<file path="config.mk">
export PLATFORM = asap7
export DESIGN_NAME = vic_cfg_master
export DESIGN_NICKNAME = d
export VERILOG_FILES = /design/src/rtl/vic_cfg_master.sv
export SDC_FILE = /design/constraint.sdc
export NUM_CORES = 1
export LEC_CHECK = 0
export BUFFER_PORTS_ARGS = -buffer_cell BUFx4_ASAP7_75t_R
export CAP_MARGIN = 30
export CELL_PAD_IN_SITES_DETAIL_PLACEMENT = 0
export CELL_PAD_IN_SITES_GLOBAL_PLACEMENT = 2
export CORE_ASPECT_RATIO = 1.75
export CORE_MARGIN = 3
export CORE_UTILIZATION = 40
export CORNER = WC
export CTS_CLUSTER_DIAMETER = 25
export DETAILED_ROUTE_END_ITERATION = 16
export GPL_TIMING_DRIVEN = 0
export PLACE_DENSITY_LB_ADDON = 0.1
export SLEW_MARGIN = 20
export SYNTH_ARGS = -nofsm -noshare
export SYNTH_HDL_FRONTEND = slang
export SYNTH_SLANG_ARGS = --single-unit
</file>
<file path="constraint.sdc">
# times in ps, capacitances in fF
create_clock -name clk -period 1300 [get_ports clk]
set_input_delay 130 -clock clk [delete_from_list [all_inputs] [get_ports clk]]
set_output_delay 130 -clock clk [all_outputs]
set_load 2 [all_outputs]
</file>
<file path="src/rtl/vic_cfg_master.sv">
// vic_cfg_master: sequencing initiator for the VIC configuration register bank.
// Handles single-register write/read commands and a 32-register burst load.
// Optional feature macro: VIC_CFG_VERIFY_EN adds a full readback compare after
// each burst load (BRD/BCHK states) and drives o_verify_err; when undefined the
// burst ends straight after the write phase and o_verify_err is tied low.
module vic_cfg_master (
  input  logic         clk,
  input  logic         rst,
  input  logic         i_cmd_valid,
  output logic         o_cmd_ready,
  input  logic [1:0]   i_cmd_op,
  input  logic [4:0]   i_cmd_addr,
  input  logic [3:0]   i_cmd_data,
  input  logic [127:0] i_preset,
  output logic         o_rsp_valid,
  input  logic         i_rsp_ready,
  output logic [3:0]   o_rsp_data,
  output logic         o_done,
  output logic         o_verify_err,
  output logic [4:0]   o_VIC_regaddr,
  output logic [3:0]   o_VIC_data,
  output logic         o_VIC_we,
  output logic         o_VIC_re,
  input  logic [3:0]   i_VIC_data
);

  typedef enum logic [3:0] {
    IDLE,
    WR,
    RD,
    RD_WAIT,
    RSP,
    BWR,
    BRD,
    BCHK,
    DONE
  } state_t;

  state_t       state;
  logic [4:0]   burst_addr;
  logic [4:0]   next_addr;
  logic [127:0] preset_q;
  logic         accept;

  assign next_addr   = burst_addr + 5'd1;
  assign o_cmd_ready = (state == IDLE) && !rst;
  assign accept      = i_cmd_valid && o_cmd_ready;

`ifdef VIC_CFG_VERIFY_EN
  logic       verify_err;
  logic [4:0] prev_addr;

  assign prev_addr    = burst_addr - 5'd1;
  assign o_verify_err = verify_err;
`else
  assign o_verify_err = 1'b0;
`endif

  // Command sequencer: all bank strobes and host outputs are registered on state entry
  always_ff @(posedge clk) begin
    if (rst) begin
      state         <= IDLE;
      burst_addr    <= 5'd0;
      preset_q      <= 128'd0;
      o_rsp_valid   <= 1'b0;
      o_rsp_data    <= 4'd0;
      o_done        <= 1'b0;
      o_VIC_we      <= 1'b0;
      o_VIC_re      <= 1'b0;
      o_VIC_regaddr <= 5'd0;
      o_VIC_data    <= 4'd0;
`ifdef VIC_CFG_VERIFY_EN
      verify_err    <= 1'b0;
`endif
    end else begin
      o_VIC_we <= 1'b0;
      o_VIC_re <= 1'b0;
      o_done   <= 1'b0;
      case (state)
        IDLE: begin
          if (accept) begin
            preset_q <= i_preset;
            case (i_cmd_op)
              2'b00: begin
                state         <= WR;
                o_VIC_we      <= 1'b1;
                o_VIC_regaddr <= i_cmd_addr;
                o_VIC_data    <= i_cmd_data;
              end
              2'b01: begin
                state         <= RD;
                o_VIC_re      <= 1'b1;
                o_VIC_regaddr <= i_cmd_addr;
              end
              2'b10: begin
                state         <= BWR;
                burst_addr    <= 5'd0;
                o_VIC_we      <= 1'b1;
                o_VIC_regaddr <= 5'd0;
                o_VIC_data    <= i_preset[3:0];
`ifdef VIC_CFG_VERIFY_EN
                verify_err    <= 1'b0;
`endif
              end
              default: begin
                state <= IDLE;
              end
            endcase
          end
        end
        WR: begin
          state <= IDLE;
        end
        RD: begin
          state <= RD_WAIT;
        end
        RD_WAIT: begin
          o_rsp_data  <= i_VIC_data;
          o_rsp_valid <= 1'b1;
          state       <= RSP;
        end
        RSP: begin
          if (i_rsp_ready) begin
            o_rsp_valid <= 1'b0;
            state       <= IDLE;
          end
        end
        BWR: begin
          if (burst_addr == 5'd31) begin
`ifdef VIC_CFG_VERIFY_EN
            state         <= BRD;
            burst_addr    <= 5'd0;
            o_VIC_re      <= 1'b1;
            o_VIC_regaddr <= 5'd0;
`else
            state         <= DONE;
            o_done        <= 1'b1;
`endif
          end else begin
            burst_addr    <= next_addr;
            o_VIC_we      <= 1'b1;
            o_VIC_regaddr <= next_addr;
            o_VIC_data    <= preset_q[{next_addr, 2'b00} +: 4];
          end
        end
`ifdef VIC_CFG_VERIFY_EN
        BRD: begin
          if ((burst_addr != 5'd0) && (i_VIC_data != preset_q[{prev_addr, 2'b00} +: 4])) begin
            verify_err <= 1'b1;
          end
          if (burst_addr == 5'd31) begin
            state <= BCHK;
          end else begin
            burst_addr    <= next_addr;
            o_VIC_re      <= 1'b1;
            o_VIC_regaddr <= next_addr;
          end
        end
        BCHK: begin
          if (i_VIC_data != preset_q[127:124]) begin
            verify_err <= 1'b1;
          end
          state  <= DONE;
          o_done <= 1'b1;
        end
`endif
        DONE: begin
          state <= IDLE;
        end
        default: begin
          state <= IDLE;
        end
      endcase
    end
  end

endmodule

</file>
==> impl_metrics.toml <==
[status]
outcome = "completed"

[drt]
routed_via_density = 7.34
vias = 8317
drt-initial-drc-count = 120
drcViolationCount = 0
detail-route-antenna-nets = 0
wl_mm = 3.42
wl_per_cell_um = 3.02
drtPass1Iterations = 4

[timing]
finalWorstSetupSlack_ps = 763
skew_ps = 9.93
period_needed_ps = 537
maxSlewHeadroom_pct = 56.4
worst_pin_slew_ps = 139
maxClockFrequency_mhz = 1860
hold_ws_ps = 61.4
finalHoldViolations = 0
maxSlewViolCount = 0
rsz0062_at_grt = "false"
setup_viol = 0
finalSetupTns_ps = 0
period_share_pct = 41.3

[worst_hold_path]
hold_path_class = "input port to flip-flop"

[clocking]
cts_tree = "built"
cts_resized = 0
insertion_delay_ps = 117
clkSinkCount = 154
hold_buffers = 0
postCtsSetupBuffers = 0
cts-buffers-inserted = 17
clk_path_buf_depth = 2
clk_pin_slew_ps = 19
cts-root-buf = "BUFx8"
htreeDepth = 4

[setup_path]
path_cells = "BUFx6f > NOR3x2 > NOR2x1 > OA211x2 > AO221x1 > AND3x1 > OR4x1 > AOI21x1"
r2r_slack_ps = 763
rr_startpoint = "burst_addr[1]$_SDFFE_PP0P_"
crit_path_start = "burst_addr[1]$_SDFFE_PP0P_"
cp_data_required_time_ps = 1387
endpoint = "o_VIC_data[3]$_SDFFE_PP0P_"
path_buf_inv = 1
path_delay_family = "simple AND/OR/NAND/NOR gates"
path_class = "flip-flop to flip-flop"
cp_slowest_cell = "DFFHQNx1"
critPathLaunchType = "flip-flop"
reg2reg_to = "o_VIC_data[3]$_SDFFE_PP0P_"
path_depth = 8
crit_fanout = 10
endpoint_kind = "flip-flop"
cp_slowest_stage_delay_ps = 99
reg2reg_depth = 8
worst_ep_arrival_time_ps = 624

[floorplan]
dieHeight_um = 27.7
die_x_um = 18.4
rows = 79
dieArea_um2 = 511
start_util_pct = 41.0
ioPinCount = 166
core-area_um2 = 264

[run]
maxCapViolCount = 0

[synthesis]
syn_area_per_cell_um2 = 0.139
synth_simple_gate_area_share_pct = 10.1
ys_warn_count = 1
netlist_instances = 780
ys_seq_elements = 154
synthDistinctLibCells = 39
synth.cell_area_um2 = 108
syn-num-nets = 927
synth-adder-area-share_pct = 0
synth_xor_area_share_pct = 0.458
synth_comb_area_leader = "compound AO/OA/AOI/OAI gates"
synth_compound_area_share_pct = 40.6
ys_seq_area_share_pct = 41.5

[power_and_ir_drop]
ir_drop_uv = 1160
p_seq_share_pct = 40.3
power_mw = 0.531
leakagePower_nw = 1810
power_switching_mw = 0.159
clockPowerShare_pct = 24.0
switching_share_pct = 29.9
p_int_mw = 0.370
p_comb_share_pct = 35.7
power.density_mw_per_mm2 = 3900

[grt]
overflow = 0
grt_first_pass_wirelength_mm = 4.85
grt_pass1_vias = 7843
grt_usage_pct = 7.95
grt_max_degree = 17

[finish]
nNetsFinal = 1109
num_antenna_cells = 0
final_cell_mix = "BUFx4, DFFHQNx1, OA21x2"
num-fill-cells = 1408
drive_above_1_share_pct = 51.6
final_common_cell = "BUFx4"
syn_to_final_growth_pct = 25.9

[placed_design]
gp_congestion = 0.598
dp_hpwl_mm = 2.83
place_ws_ps = 779
port_buffers = 163
## final cells by class
cell class | count | area, um2 | share of cell area, %
buffer | 77 | 6.11 | 4.49
inverter | 38 | 1.71 | 1.25
tie | 1 | 0.0437 | 0.0321
tap | 158 | 4.61 | 3.38
timing repair buffer | 163 | 16.6 | 12.2
sequential | 154 | 44.9 | 33.0
multi-input combinational | 510 | 55.4 | 40.7
clock buffer | 27 | 6.43 | 4.72
clock inverter | 5 | 0.365 | 0.268
## layer usage
| layer | GRT usage, % | routed length, um |
|---|---|---|
| M4 | 4.65 | 428 |
| M3 | 16.7 | 1680 |
| M5 | 3.90 | 224 |
| M7 | 0 | 0 |
| M6 | 0 | 0 |
| M2 | 13.7 | 1080 |
## worst min path at each step
stage                                        startpoint                             to  slack [ps]  cells after the start
after floorplan           o_VIC_regaddr[1]$_SDFFE_PP0P_  o_VIC_regaddr[1]$_SDFFE_PP0P_          94                      2
after global placement    o_VIC_regaddr[1]$_SDFFE_PP0P_  o_VIC_regaddr[1]$_SDFFE_PP0P_          97                      2
after detailed placement  o_VIC_regaddr[3]$_SDFFE_PP0P_  o_VIC_regaddr[3]$_SDFFE_PP0P_          98                      2
after CTS                                   i_cmd_op[0]            o_VIC_re$_SDFF_PP0_          58                      2
after global routing                        i_cmd_op[0]            o_VIC_re$_SDFF_PP0_          55                      2
final                                       i_cmd_op[0]            o_VIC_re$_SDFF_PP0_          61                      2
## flip-flops by register name (all words and copies together) (netlist names)
register / flops
o_rsp_valid: 1
preset_q: 128
o_VIC_re: 1
burst_addr: 5
o_VIC_we: 1
o_rsp_data: 4
o_done: 1
o_VIC_data: 4
o_VIC_regaddr: 5
state: 4
## cells by family after synthesis
| family | Yosys count |
|---|---|
| xor+xnor | 3 |
| buf+inv | 115 |
| simple gates | 115 |
| compound gates | 392 |
| other cells | 1 |
| flops | 154 |
## power groups by stage
| stage | registers, mW | logic [mW] | clock network, mW |
|---|---|---|---|
| 2_1_floorplan | 0.212 | 0.155 | 0 |
| 3_3_place_gp | 0.217 | 0.188 | 0 |
| 3_5_place_dp | 0.217 | 0.190 | 0 |
| 4_1_cts | 0.214 | 0.190 | 0.129 |
| 5_1_grt | 0.216 | 0.198 | 0.132 |
| 6_report | 0.214 | 0.189 | 0.127 |
## worst reg2reg max path, delay by kind of cell (launching register included)
kind | cells | stage delay (ps)
compound gates | 3 | 150
buf+inv | 1 | 51
flops | 1 | 99
simple gates | 4 | 210
## cells in the mapped netlist
| library cell | count | area share [%] |
|---|---|---|
| AND2x2 | 21 | 1.7 |
| AND3x1 | 25 | 2.0 |
| AND3x2 | 4 | 0.38 |
| AND4x1 | 6 | 0.57 |
| AO21x1 | 41 | 3.3 |
| AO21x2 | 1 | 0.094 |
| AO221x1 | 11 | 1.5 |
| AO22x1 | 3 | 0.36 |
| AO32x1 | 10 | 1.1 |
| AO33x2 | 2 | 0.27 |
| AOI211x1 | 4 | 0.65 |
| AOI21x1 | 6 | 0.65 |
| BUFx2 | 63 | 4.2 |
| BUFx3 | 9 | 0.73 |
| BUFx6f | 5 | 0.67 |
| DFFHQNx1 | 154 | 42 |
| INVx1 | 36 | 1.5 |
| INVx2 | 1 | 0.054 |
| INVx3 | 1 | 0.067 |
| NAND2x1 | 15 | 1.2 |
| NAND2x2 | 2 | 0.27 |
| NAND3x2 | 1 | 0.27 |
| NOR2x1 | 6 | 0.49 |
| NOR2x2 | 1 | 0.13 |
| NOR3x2 | 1 | 0.27 |
| OA211x2 | 24 | 2.6 |
| OA21x2 | 139 | 13 |
| OA222x2 | 5 | 0.81 |
| OA22x2 | 13 | 1.8 |
| OAI21x1 | 130 | 14 |
| OAI22x1 | 3 | 0.40 |
| OR2x2 | 12 | 0.97 |
| OR3x1 | 12 | 0.97 |
| OR4x1 | 6 | 0.57 |
| OR4x2 | 1 | 0.11 |
| OR5x1 | 2 | 0.22 |
| TIELOx1 | 1 | 0.040 |
| XNOR2x1 | 1 | 0.16 |
| XNOR2x2 | 2 | 0.30 |
## metrics by stage
| step | area (um2) | util, % | std cells |
|---|---|---|---|
| global route | 136 | 51.6 | 1133 |
| detailed placement | 129 | 49.0 | 1101 |
| global placement | 129 | 49.0 | 1101 |
| finish | 136 | 51.6 | 1133 |
| CTS | 136 | 51.6 | 1133 |
| floorplan | 108 | - | 780 |
No activity file was read; power rests on OpenSTA's default activity.
